--- config.mk ---
export PLATFORM = asap7
export DESIGN_NAME = game_sequencer
export DESIGN_NICKNAME = d
export VERILOG_FILES = /design/src/rtl/game_pkg.sv /design/src/rtl/game_tick_gen.sv /design/src/rtl/game_sequencer.sv
export SDC_FILE = /design/constraint.sdc
export NUM_CORES = 1
export LEC_CHECK = 0
export ABC_AREA = 1
export BUFFER_PORTS_ARGS = -buffer_cell BUFx4_ASAP7_75t_R
export CAP_MARGIN = 10
export CORE_MARGIN = 1
export CORE_UTILIZATION = 45
export CORNER = TC
export CTS_CLUSTER_DIAMETER = 25
export DETAILED_ROUTE_END_ITERATION = 7
export PLACE_DENSITY_LB_ADDON = 0.12
export SYNTH_ARGS = -nofsm -noshare
export SYNTH_HDL_FRONTEND = slang
export SYNTH_HIERARCHICAL = 1
export SYNTH_MINIMUM_KEEP_SIZE = 0
export SYNTH_SLANG_ARGS = --single-unit
--- constraint.sdc ---
# times in ps, capacitances in fF
create_clock -name clk -period 430 [get_ports clk]
set_input_delay 21.5 -clock clk [delete_from_list [all_inputs] [get_ports clk]]
set_output_delay 21.5 -clock clk [all_outputs]
set_load 10 [all_outputs]
--- src/rtl/game_pkg.sv ---
// game_pkg: shared state encoding, score limits, speed thresholds and saturating helpers for the catch-ball game
package game_pkg;
  typedef enum logic [1:0] {ST_IDLE = 2'd0, ST_PLAY = 2'd1, ST_PAUSE = 2'd2, ST_OVER = 2'd3} game_state_t;
  localparam logic [7:0] SCORE_MAX = 8'd99;
  localparam logic [7:0] LVL1_TH = 8'd10;
  localparam logic [7:0] LVL2_TH = 8'd20;
  localparam logic [7:0] LVL3_TH = 8'd30;
  localparam int SLOT_W = 3;
  function automatic logic [7:0] sat_add(input logic [7:0] a, input logic [1:0] inc, input logic [7:0] max);
    logic [8:0] sum;
    sum = {1'b0, a} + {7'd0, inc};
    return (sum > {1'b0, max}) ? max : sum[7:0];
  endfunction
  function automatic logic [1:0] level_of(input logic [7:0] s);
    return (s >= LVL3_TH) ? 2'd3 : (s >= LVL2_TH) ? 2'd2 : (s >= LVL1_TH) ? 2'd1 : 2'd0;
  endfunction
endpackage

--- src/rtl/game_tick_gen.sv ---
// game_tick_gen: game tick divider, period TICK_DIV>>level, counting while run, frozen while hold, cleared otherwise
module game_tick_gen #(
  parameter int unsigned TICK_DIV = 5000000
) (
  input  logic       clk,
  input  logic       reset,
  input  logic       run,
  input  logic       hold,
  input  logic [1:0] level,
  output logic       tick
);
  logic [31:0] cnt;
  logic [31:0] term;
  assign term = (32'(TICK_DIV) >> level) - 32'd1;
  // >= so a level increase that shrinks term below cnt still wraps immediately
  assign tick = run && (cnt >= term);
  always_ff @(posedge clk) begin
    if (!reset || !(run || hold)) cnt <= '0;
    else if (run) cnt <= tick ? '0 : cnt + 32'd1;
  end
endmodule

--- src/rtl/game_sequencer.sv ---
// game_sequencer: catch-ball game FSM, per-tick slot sweep over req/ack, score/miss/high-score/speed tracking
module game_sequencer #(
  parameter int unsigned NUM_SLOTS  = 5,
  parameter int unsigned TICK_DIV   = 5000000,
  parameter int unsigned MISS_LIMIT = 10,
  parameter logic [7:0]  SCORE_MAX  = game_pkg::SCORE_MAX
) (
  input  logic       clk,
  input  logic       reset,
  input  logic       start,
  input  logic       pause_sw,
  output logic       upd_req,
  output logic [2:0] upd_slot,
  input  logic       upd_ack,
  input  logic       upd_caught,
  input  logic       upd_bonus,
  input  logic       upd_missed,
  output logic [1:0] game_state,
  output logic [7:0] score,
  output logic [7:0] high_score,
  output logic [7:0] missed,
  output logic [1:0] speed_level,
  output logic       sweep_done,
  output logic       overrun
);
  import game_pkg::*;
  game_state_t state;
  logic tick, go, ack, last, hit, miss;
  assign game_state = state;
  assign go   = start && (state == ST_IDLE || state == ST_OVER);
  assign ack  = upd_req && upd_ack;
  assign last = upd_slot == SLOT_W'(NUM_SLOTS - 1);
  // a simultaneous caught+missed report counts as a miss
  assign hit  = ack && upd_caught && !upd_missed;
  assign miss = ack && upd_missed;
  game_tick_gen #(.TICK_DIV(TICK_DIV)) u_tick (
    .clk(clk),
    .reset(reset),
    .run(state == ST_PLAY),
    .hold(state == ST_PAUSE),
    .level(speed_level),
    .tick(tick)
  );
  always_ff @(posedge clk) begin
    if (!reset) state <= ST_IDLE;
    else begin
      unique case (state)
        ST_IDLE:  if (start) state <= ST_PLAY;
        ST_PLAY:  if (sweep_done && missed > 8'(MISS_LIMIT)) state <= ST_OVER;
                  else if (pause_sw) state <= ST_PAUSE;
        ST_PAUSE: if (!pause_sw) state <= ST_PLAY;
        ST_OVER:  if (start) state <= ST_PLAY;
      endcase
    end
  end
  always_ff @(posedge clk) begin
    if (!reset) begin
      upd_req     <= 1'b0;
      upd_slot    <= '0;
      sweep_done  <= 1'b0;
      overrun     <= 1'b0;
      score       <= '0;
      high_score  <= '0;
      missed      <= '0;
      speed_level <= '0;
    end else begin
      sweep_done <= ack && last;
      if (ack) begin
        upd_req <= !last;
        if (!last) upd_slot <= upd_slot + 3'd1;
      end else if (tick && !upd_req) begin
        upd_req  <= 1'b1;
        upd_slot <= '0;
      end
      overrun     <= go ? 1'b0 : overrun | (tick & upd_req);
      score       <= go ? '0 : hit ? sat_add(score, upd_bonus ? 2'd2 : 2'd1, SCORE_MAX) : score;
      missed      <= go ? '0 : miss ? sat_add(missed, 2'd1, SCORE_MAX) : missed;
      high_score  <= (score > high_score) ? score : high_score;
      speed_level <= go ? '0 : sweep_done ? level_of(score) : speed_level;
    end
  end
endmodule

After elaboration in Yosys (flattened, before gate mapping)

Cells that the tools add are included.

Shift operators: 1
Equal/unequal tests: 8
Add/sub/neg operators: 5
Muxes and demuxes: 17
Order comparisons: 8
Bitwise gates (word level): 3
Reductions and logical operators: 23

Operators by type and width:

| kind                    | number |
|---|---|
| $add A32 B1 Y32 const B | 1 |
| $ge A32 B32 Y1          | 1 |
| $mux W32                | 1 |
| $shr A23 B2 Y32 const A | 1 |
| $sub A32 B1 Y32 const B | 1 |
| $gt A9 B7 Y1 const B    | 2 |
| $ge A8 B5 Y1 const B    | 2 |
| $mux W8                 | 2 |
| $mux W2                 | 7 |
| $add A8 B1 Y9 const B   | 1 |
| $add A8 B2 Y9           | 1 |
| $logic_and A1 B1 Y1     | 9 |
| $mux W3                 | 3 |
| $ge A8 B4 Y1 const B    | 1 |
| $gt A8 B4 Y1 const B    | 1 |
| $gt A8 B8 Y1            | 1 |
| $pmux W2 S3             | 1 |
| $logic_not A1 Y1        | 5 |
| $eq A2 B2 Y1 const B    | 2 |
| $ne A2 B2 Y1 const B    | 2 |
| $reduce_or A2 Y1        | 2 |
| $add A3 B1 Y3 const B   | 1 |
| $eq A3 B3 Y1 const B    | 1 |
| $logic_or A1 B1 Y1      | 3 |
| 11 further kinds        | 13 |

Logic and storage cells: 75
Register bits: 66
Input port bits: 8
Output and inout bits: 34

Logic depth before layout (Yosys ltp)

Gate-level depths: netlist of the first run.

Depth in word-level cells: 7
Gate-level depth with buffers: 17
Depth with buffers taken out: 14

Modules after synthesis

Netlist of the first run, hierarchy kept.

By module, submodules not included:

| module         | sequential area each (um^2) | times used | cells an instance | area each (um^2) |
|---|---|---|---|---|
| game_tick_gen  | 9.331                       | 1          | 257               | 36.042 |
| game_sequencer | 9.040                       | 1          | 261               | 31.814 |

Least setup slack after synthesis of the first run

No wires, ideal clock.

Kind: reg2reg
Start: reg speed_level[1]
End: reg upd_req
Slack: -14.0 ps
Data required time: 413.3 ps
Arrival time: 427.3 ps
Path buffers: 2
Cell stages (with the launch flop): 16
Clock period less this slack: 444.0 ps
Library setup time: 16.7 ps
Path through: DFFHQNx1 INVx1 INVx2 NAND2x2 XOR2x2 NOR2x1 NAND2x1 NOR3x1 OAI21x1 AOI21x1 BUFx6f BUFx12f AO21x1 OA21x2 AO21x1 AND2x2

Cells in the longest elaborated chain, start to end: 6

RTL lines:

| what                                | RTL line             | source |
|---|---|---|
| start: declaration                  | game_sequencer.sv:22 | `output logic [1:0] speed_level,` |
| start signal: assignment            | game_sequencer.sv:79 | `speed_level <= go ? '0 : sweep_done ? level_of(score) : speed_level;` |
| $shr A23 B2 Y32                     | game_tick_gen.sv:14  | `assign term = (32'(TICK_DIV) >> level) - 32'd1;` |
| $sub A32 B1 Y32                     | game_tick_gen.sv:14  |  |
| $ge A32 B32 Y1                      | game_tick_gen.sv:16  | `assign tick = run && (cnt >= term);` |
| $logic_and A1 B1 Y1                 | game_tick_gen.sv:16  |  |
| named net tick                      | game_sequencer.sv:28 | `logic tick, go, ack, last, hit, miss;` |
| $logic_and A1 B1 Y1                 | game_sequencer.sv:71 | `end else if (tick && !upd_req) begin` |
| $reduce_bool A2 Y1 (no source line) | -                    |  |
| end signal: assignment              | game_sequencer.sv:69 | `upd_req <= !last;` |
| end: declaration                    | game_sequencer.sv:12 | `output logic upd_req,` |

The timed path passes the listed nets, and every way through them passes these cells.
A chain may end at the register's enable or synchronous reset.

Worst setup path after layout of the first run

Ends and elaborated chain as after synthesis.

==> impl_metrics.env, run 1 <==
export IMPL_critPathLaunchType="flip-flop"
export IMPL_ys_warnings_count=33
export IMPL_finalSetupViolations=0
export IMPL_syn_inst=518
export IMPL_fin_crit_ps=385
export IMPL_ctsRootBufferMaster="BUFx4"
export IMPL_drv_slew=0
export IMPL_initial_core_util_pct=45.8
export IMPL_post_drt_wl_per_cell_um=1.80
export IMPL_outcome="finished clean"
export IMPL_design_portCount=42
export IMPL_peakVddDrop_mv=1.72
export IMPL_synth_area_leaders="DFFHQNx1 (27%), NOR3x2 (8.6%), AOI21x1 (6.2%), NAND2x1 (5.8%), XOR2x2 (5.2%)"
export IMPL_max_freq_ghz=2.60
export IMPL_drt_first_iter_violations=72
export IMPL_largest_fanout_on_the_critical_path=13
export IMPL_critical_path_top_delay_family="compound AO/OA/AOI/OAI gates"
export IMPL_remaining_number_of_nets_flagged_by_the_antenna_check_after_routing=0
export IMPL_cp_class="reg -> reg"
export IMPL_globalRouteOverflowTotal=0
export IMPL_hpwlAfterDp_um=949
export IMPL_gp_congestion=0.545
export IMPL_layout_worst_path_cycle_share_pct=89.5
export IMPL_port_buffers=38
export IMPL_design_final_nets=568
export IMPL_die_w_um=14.3
export IMPL_critical_path_endpoint_type="flip-flop"
export IMPL_synth_distinct_cells=40
export IMPL_rsz0062_at_grt="no"
export IMPL_clk_pin_slew_ps=26
export IMPL_power_per_cell_area_nw_per_um2=5330
export IMPL_final_setup_tns_ps=0
export IMPL_min_delay_path_class="in -> reg"
export IMPL_postSynth_topFlopCell="DFFHQNx1"
export IMPL_max_slew_worst_pin_slew_ps=123
export IMPL_ctsResizeCount=0
export IMPL_finalHoldWorstSlack_ps=3.79
export IMPL_combined_global_route_utilization_of_all_metal_layers_pct=7.32
export IMPL_crit_path_cell_trace="INVx2 -> INVx2 -> NAND2x2 -> XOR2x2 -> NOR2x1 -> NAND2x1 -> NOR3x1 -> OAI21x1 -> AOI21x1 -> AO21x1 -> OA21x2 -> AO21x1 -> AND2x2"
export IMPL_synthMostInstantiatedCell="INVx1"
export IMPL_synth_area_um2=67.9
export IMPL_cap_viol_max_count=0
export IMPL_asyncSetResetFlopFracSynth_pct=0
export IMPL_postCtsSetupBuffers=0
export IMPL_dpl_worst_slack_ps=44.8
export IMPL_final_setup_worst_slack_ps=45.1
export IMPL_insertedDiodeCount=0
export IMPL_leakagePower_nw=74.1
export IMPL_critPathArrivalTime_ps=437
export IMPL_drt_drc_violations_left=0
export IMPL_synth_seq_cells=63
export IMPL_core_region_area_um2=148
export IMPL_via_count=4189
export IMPL_via_per_inst=6.40
export IMPL_design_area_um2=75.3
export IMPL_total_power_mw=0.401
export IMPL_relSlewSlack_pct=61.5
export IMPL_final_layout_size_suffix_gt1_share_pct=33.5
export IMPL_die_h_um=14.3
export IMPL_synth_area_leader_cell="DFFHQNx1"
export IMPL_placed_instances=634
export IMPL_slowest_delay_ps=55
export IMPL_clock_sinks=63
export IMPL_synth_top_cell_area_share_pct=27.1
export IMPL_grt_pass1_vias=4104
export IMPL_cp_buffers_inverters=2
export IMPL_slowest_stage="DFFHQNx1"
export IMPL_largest_net_degree_at_the_start_of_global_routing=17
export IMPL_std_cell_rows=45
export IMPL_tritoncts="built"
export IMPL_dr_pass1_iters=3
export IMPL_synth_seq_area_share_pct=27.1
export IMPL_dpl_instance_area_um2=72.8
export IMPL_critical_path_required_ps=482
export IMPL_syn_to_final_growth_pct=10.9
export IMPL_final_cells=655
export IMPL_commonest_cells_in_the_netlist="INVx1 (75), DFFHQNx1 (63), NAND2x1 (45)"
export IMPL_timing_hold_violations_final=0
export IMPL_postLayoutCoreUtil_pct=50.8
export IMPL_timing_clock_skew_ps=5.52
export IMPL_cts_root_to_sink_buffers=2
export IMPL_wire_length_reported_by_the_detailed_router_um=1180
export IMPL_grt_first_pass_wirelength_um=1940
export IMPL_die_footprint_um2=204
export IMPL_tritoncts_num_buffers=9
export IMPL_synthesis_area_per_instance_um2=0.131
export IMPL_h_tree_depth=3
export IMPL_clkLatencyLatePin_ps=65
==> repair_timing <==
| action | in CTS | in global routing |
|---|---|---|
| setup endpoints to repair | 0 | 0 |
| endpoints found under the hold margin | 10 | 1 |
| hold buffers | 4 | 1 |
==> worst paths after layout <==
| path | startpoint | end | slack, ps | depth (start not counted) |
|---|---|---|---|---|
| setup reg to reg | speed_level[1] | upd_req | 45 | 13 |
| hold reg to reg | u_tick/cnt[27] | u_tick/cnt[27] | 62 | 2 |
| hold / removal | pause_sw | game_state[1] | 4 | 4 |
| setup / recovery | speed_level[1] | upd_req | 45 | 13 |
==> report_power, final <==
part           switching [mW]  internal (mW)  leakage (nW)  total [mW]
clock network          0.0719         0.0852          2.86       0.157
registers             0.00231          0.176          13.8       0.178
logic                  0.0480         0.0174          57.5      0.0655
==> state kept, by name (all words and copies together), names as in the netlist <==
signal       flops
game_state       2
high_score       7
missed           7
overrun          1
score            7
speed_level      2
sweep_done       1
u_tick/cnt      32
upd_req          1
upd_slot         3
==> area by class of cell <==
type	instances	area, um2
inverter	93	4.67
timing repair buffer	47	4.88
clock buffer	12	1.76
tap	90	2.62
fill	788	73.0
sequential	63	18.4
tie	3	0.131
multi-input combinational	343	42.4
clock inverter	4	0.379
==> routing by layer <==
layer	vias to the layer above	GRT usage (%)	wire (um)
M7	-	0	0
M6	0	0	0
M4	30	2.89	77
M2	2301	16.5	506
M5	0	2.11	25
M3	136	14.2	570
M1	1722	-	-
==> worst reg2reg max path, stage by stage (launching register included) <==
cell      delay (ps)
DFFHQNx1          55
INVx2             38
INVx2             35
NAND2x2           34
XOR2x2            35
NOR2x1            18
NAND2x1           14
NOR3x1            16
OAI21x1           12
AOI21x1           19
AO21x1            33
OA21x2            29
AO21x1            16
AND2x2            19
==> kinds of logic (layout without fill, tap and decap cells) <==
group,after synthesis,after routing,share of synthesized area [%]
XOR/XNOR,31,31,7.41
AND/OR/NAND/NOR,193,193,35.6
adder cells (fa/ha/maj),3,3,0.580
AO/OA/AOI/OAI,116,116,19.0
buffers and inverters,111,156,10.3
flip-flops,63,63,27.1
other,1,3,0.0645
==> cells in the final DEF, fill, tap and decap left out, drive strengths merged, types with 3 or more instances in the layout <==
| cell type | n |
|---|---|
| XOR2 | 25 |
| AND3 | 22 |
| OA21 | 19 |
| XNOR2 | 6 |
| OR3 | 4 |
| AOI21 | 36 |
| BUF | 59 |
| NOR3 | 29 |
| TIELO | 3 |
| NOR2 | 41 |
| MAJ | 3 |
| INV | 97 |
| NAND3 | 17 |
| OAI21 | 25 |
| AO21 | 26 |
| OR4 | 3 |
| AOI22 | 4 |
| AND2 | 16 |
| DFFHQN | 63 |
| AND4 | 7 |
| NAND2 | 52 |
Power figures use the tool's default switching activity.
==> inputs of run 2 (changes only) <==
--- a/config.mk
+++ b/config.mk
@@ -8,6 +8,7 @@
 export ABC_AREA = 1
 export BUFFER_PORTS_ARGS = -buffer_cell BUFx4_ASAP7_75t_R
 export CAP_MARGIN = 10
+export CORE_ASPECT_RATIO = 0.9
 export CORE_MARGIN = 1
 export CORE_UTILIZATION = 45
 export CORNER = TC
==> impl_metrics.env, run 2 (same netlist as run 1, synthesis figures left out) <==
export IMPL_outcome="finished clean"
export IMPL_largest_fanout_on_the_critical_path=24
export IMPL_largest_net_degree_at_the_start_of_global_routing=25
export IMPL_initial_core_util_pct=46.4
export IMPL_post_drt_wl_per_cell_um=1.83
export IMPL_switching_share_pct=30.9
export IMPL_design_final_nets=567
export IMPL_fin_crit_ps=389
export IMPL_ff2ff_setup_slack_ps=41
export IMPL_leakagePower_nw=72.9
export IMPL_finalSetupViolations=0
export IMPL_hold_path_startpoint="reset"
export IMPL_largest_register="u_tick/cnt"
export IMPL_design_area_um2=74.4
export IMPL_seq_power_share_pct=48.3
export IMPL_cap_viol_max_count=0
export IMPL_syn_to_final_growth_pct=9.67
export IMPL_timing_hold_violations_final=0
export IMPL_clk_pin_slew_ps=21
export IMPL_die_footprint_um2=204
export IMPL_final_layout_size_suffix_gt1_share_pct=33.3
export IMPL_layout_common_cells="INVx1 (72), DFFHQNx1 (63), BUFx4 (47)"
export IMPL_tritoncts="built"
export IMPL_rsz0062_at_grt="no"
export IMPL_m3WireLength_um=520
export IMPL_via_count=4253
export IMPL_grt_first_pass_wirelength_um=1970
export IMPL_dr_wl_m4_um=64
export IMPL_min_delay_path_class="in -> reg"
export IMPL_design_portCount=42
export IMPL_peakVddDrop_mv=1.56
export IMPL_final_cells=648
export IMPL_ctsRootBufferMaster="BUFx4"
export IMPL_finalHoldWorstSlack_ps=5.37
export IMPL_port_buffers=38
export IMPL_critical_path_endpoint_type="flip-flop"
export IMPL_dr_pass1_iters=4
export IMPL_tritoncts_num_buffers=9
export IMPL_critical_path_required_ps=481
export IMPL_r2r_end="overrun"
export IMPL_cp_class="reg -> reg"
export IMPL_max_slew_worst_pin_slew_ps=130
export IMPL_core_region_area_um2=146
export IMPL_min_path_cells=3
export IMPL_routed_length_on_m2_um=572
export IMPL_drv_slew=0
export IMPL_internal_power_mw=0.255
export IMPL_ctsResizeCount=0
export IMPL_critPathLaunchType="flip-flop"
export IMPL_grt_pass1_vias=4074
export IMPL_layout_worst_path_cycle_share_pct=90.4
export IMPL_p_sw_mw=0.114
export IMPL_combinational_fraction_of_design_power_pct=17.6
export IMPL_via_per_inst=6.56
export IMPL_relSlewSlack_pct=59.5
export IMPL_power_per_cell_area_nw_per_um2=4960
export IMPL_drt_drc_violations_left=0
export IMPL_gp_congestion=0.577
export IMPL_globalRouteOverflowTotal=0
export IMPL_worstReg2RegStart="speed_level[1]"
export IMPL_timing_clock_skew_ps=3.61
export IMPL_final_setup_tns_ps=0
export IMPL_cts_root_to_sink_buffers=2
export IMPL_hpwlAfterDp_um=960
export IMPL_max_freq_ghz=2.57
export IMPL_clkLatencyLatePin_ps=62
export IMPL_h_tree_depth=3
export IMPL_layout_cells_most_common="INVx1"
export IMPL_combined_global_route_utilization_of_all_metal_layers_pct=7.61
export IMPL_placed_instances=629
export IMPL_min_to="upd_slot[0]"
export IMPL_clock_sinks=63
export IMPL_power_share_clock_pct=34.1
export IMPL_insertedDiodeCount=0
export IMPL_remaining_number_of_nets_flagged_by_the_antenna_check_after_routing=0
export IMPL_drt_first_iter_violations=77
export IMPL_filler_cells_inserted=777
export IMPL_die_w_um=14.9
export IMPL_largest_register_ffs=32
export IMPL_critPathArrivalTime_ps=439
export IMPL_reg2regPathDepth=12
export IMPL_wire_length_reported_by_the_detailed_router_um=1190
export IMPL_die_h_um=13.6
export IMPL_postLayoutCoreUtil_pct=50.8
export IMPL_std_cell_rows=42
export IMPL_dpl_instance_area_um2=72.6
-- run 2: cell count changes in the layout (fill, tap and decap cells not counted), sizes merged --
cell / previous run / this run
BUF: 59 / 60
INV: 97 / 95
-- run 2: worst max path at each step --
stage                    from     endpoint
6_report       speed_level[1]      overrun
4_1_cts        speed_level[1]      overrun
3_5_place_dp   speed_level[1]      overrun
5_1_grt        speed_level[1]      overrun
2_1_floorplan  speed_level[1]  upd_slot[2]
3_3_place_gp   speed_level[1]      overrun
-- run 2: final cells by class --
type | instances | area (um2) | area share (%)
Multi-Input combinational cell | 343 | 42.4 | 57.0
Clock buffer | 14 | 1.50 | 2.02
Inverter | 93 | 4.67 | 6.27
Clock inverter | 2 | 0.146 | 0.196
Sequential cell | 63 | 18.4 | 24.7
Tap cell | 84 | 2.45 | 3.29
Timing Repair Buffer | 46 | 4.71 | 6.33
Tie cell | 3 | 0.131 | 0.176
-- run 2: timing repair --
| action | 4_1_cts | 5_1_grt |
|---|---|---|
| setup buffers | 0 | 0 |
| hold buffers | 3 | 0 |
| endpoints found under the hold margin | 9 | 0 |
-- run 2: critical path: stages (launching register included) --
cell and delay, ps:
DFFHQNx1 54, INVx2 30, INVx2 31, NAND2x2 32, XOR2x2 34, NOR2x1 18
NAND2x1 14, NOR3x1 16, OAI21x1 12, AOI21x1 23, BUFx10 51, AO21x1 29
AND2x2 19
-- run 2: per-stage QoR --
step,power [mW],worst slack (ps)
final,0.369,41.3
after global routing,0.381,24.1
after CTS,0.372,44.2
after detailed placement,0.251,40.9
after global placement,0.251,44.5
after floorplan,0.239,17.0
-- run 2: power groups by stage --
| stage | logic (mW) | clock network [mW] | registers, mW |
|---|---|---|---|
| after global routing | 0.0685 | 0.134 | 0.178 |
| after detailed placement | 0.0652 | 0 | 0.186 |
| after CTS | 0.0657 | 0.128 | 0.178 |
| after global placement | 0.0653 | 0 | 0.186 |
| final | 0.0650 | 0.126 | 0.178 |
| after floorplan | 0.0537 | 0 | 0.186 |
-- run 2: metal layers --
| metal | GRT usage (%) | share of wire (%) |
|---|---|---|
| M7 | 0 | 0 |
| M2 | 19.2 | 48 |
| M6 | 0 | 0 |
| M4 | 2.19 | 5.4 |
| M5 | 2.49 | 2.6 |
| M3 | 13.3 | 44 |
==> inputs of run 3 (changes only) <==
==> constraint.sdc (replaced) <==
# times in ps, capacitances in fF
create_clock -name clk -period 449 [get_ports clk]
set_input_delay 22.45 -clock clk [delete_from_list [all_inputs] [get_ports clk]]
set_output_delay 22.45 -clock clk [all_outputs]
set_load 10 [all_outputs]
==> impl_metrics.env, run 3 (same netlist as run 1, synthesis figures left out) <==
export IMPL_outcome="finished clean"
export IMPL_fin_crit_ps=400
export IMPL_wire_length_reported_by_the_detailed_router_um=1180
export IMPL_dpl_instance_area_um2=72.6
export IMPL_die_footprint_um2=204
export IMPL_port_buffers=38
export IMPL_combined_global_route_utilization_of_all_metal_layers_pct=7.42
export IMPL_min_delay_path_class="in -> reg"
export IMPL_h_tree_depth=3
export IMPL_final_layout_size_suffix_gt1_share_pct=33.1
export IMPL_critical_path_required_ps=504
export IMPL_drv_slew=0
export IMPL_via_per_inst=6.38
export IMPL_cp_class="reg -> reg"
export IMPL_gp_congestion=0.581
export IMPL_grt_pass1_vias=4007
export IMPL_cp_buffers_inverters=3
export IMPL_hpwlAfterDp_um=937
export IMPL_layout_common_cells="INVx1 (74), DFFHQNx1 (63), BUFx4 (47)"
export IMPL_peakVddDrop_mv=2.10
export IMPL_via_count=4141
export IMPL_postCtsSetupBuffers=0
export IMPL_std_cell_rows=42
export IMPL_crit_path_cell_trace="INVx1 -> INVx2 -> NAND2x2 -> XOR2x2 -> NOR2x1 -> NAND2x1 -> NOR3x1 -> OAI21x1 -> AOI21x1 -> BUFx10 -> AO21x1 -> AND2x2"
export IMPL_critical_path_endpoint_type="flip-flop"
export IMPL_grt_first_pass_wirelength_um=1920
export IMPL_cap_viol_max_count=0
export IMPL_clk_pin_slew_ps=23
export IMPL_dr_pass1_iters=3
export IMPL_largest_net_degree_at_the_start_of_global_routing=25
export IMPL_rsz0062_at_grt="no"
export IMPL_slowest_stage="DFFHQNx1"
export IMPL_leakagePower_nw=73.6
export IMPL_drt_first_iter_violations=42
export IMPL_initial_core_util_pct=46.4
export IMPL_relSlewSlack_pct=59.0
export IMPL_critPathLaunchType="flip-flop"
export IMPL_ctsResizeCount=0
export IMPL_layout_worst_path_cycle_share_pct=89.2
export IMPL_max_freq_ghz=2.50
export IMPL_finalHoldWorstSlack_ps=5.65
export IMPL_globalRouteOverflowTotal=0
export IMPL_die_h_um=13.6
export IMPL_design_final_nets=568
export IMPL_ff2ff_setup_slack_ps=49
export IMPL_die_w_um=14.9
export IMPL_tritoncts="built"
export IMPL_clkLatencyLatePin_ps=64
export IMPL_design_area_um2=74.8
export IMPL_clock_sinks=63
export IMPL_final_setup_tns_ps=0
export IMPL_power_per_cell_area_nw_per_um2=5020
export IMPL_critPathArrivalTime_ps=455
export IMPL_layout_cells_most_common="INVx1"
export IMPL_timing_hold_violations_final=0
export IMPL_drt_drc_violations_left=0
export IMPL_cts_hold_buf=3
export IMPL_design_portCount=42
export IMPL_remaining_number_of_nets_flagged_by_the_antenna_check_after_routing=0
export IMPL_largest_register="u_tick/cnt"
export IMPL_slowest_delay_ps=51
export IMPL_ctsRootBufferMaster="BUFx4"
export IMPL_core_region_area_um2=146
export IMPL_critical_path_top_delay_family="buffers and inverters"
export IMPL_largest_fanout_on_the_critical_path=24
export IMPL_insertedDiodeCount=0
export IMPL_finalSetupViolations=0
export IMPL_cts_root_to_sink_buffers=2
export IMPL_max_slew_worst_pin_slew_ps=131
export IMPL_timing_clock_skew_ps=4.46
export IMPL_largest_register_ffs=32
export IMPL_tritoncts_num_buffers=9
export IMPL_syn_to_final_growth_pct=10.3
export IMPL_post_drt_wl_per_cell_um=1.81
## run 3: report_power, final
part	leakage [nW]	internal, mW	total [mW]	switching, mW
clock	2.58	0.0766	0.142	0.0653
combinational	57.3	0.0165	0.0626	0.0461
sequential	13.8	0.169	0.171	0.00225
## run 3: worst min-delay path: stages
cell,delay (ps)
BUFx2,15
BUFx4,29
AND3x1,18
## run 3: final timing paths
path | from | to | cells after the start
hold reg to reg | u_tick/cnt[27] | u_tick/cnt[27] | 2
setup reg to reg | speed_level[1] | overrun | 12
hold / removal | reset | upd_slot[0] | 3
setup / recovery | speed_level[1] | overrun | 12
## run 3: cell type report
class                      instances  area [um2]
clock inverter                     3       0.248
clock buffer                      13        1.75
tap                               84        2.45
tie                                3       0.131
fill                             734        71.5
sequential                        63        18.4
inverter                          93        4.64
multi-input combinational        343        42.4
timing repair buffer              47        4.80
## run 3: per-layer routing
layer | track usage (%) | up-vias | routed length, um
M4 | 3.49 | 29 | 79
M7 | 0 | - | 0
M1 | - | 1722 | -
M2 | 17.4 | 2258 | 540
M3 | 13.6 | 132 | 532
M6 | 0 | 0 | 0
M5 | 1.79 | 0 | 23
## run 3: through the flow
| stage | utilization (%) | setup slack, ps | power, mW | std cells |
|---|---|---|---|---|
| floorplan | - | 4.98 | 0.229 | 520 |
| global placement | 49.6 | 49.3 | 0.240 | 630 |
| detailed placement | 49.6 | 42.9 | 0.240 | 630 |
| CTS | 51.1 | 44.2 | 0.378 | 649 |
| global route | 51.1 | 30.7 | 0.387 | 649 |
| finish | 51.1 | 48.6 | 0.375 | 649 |
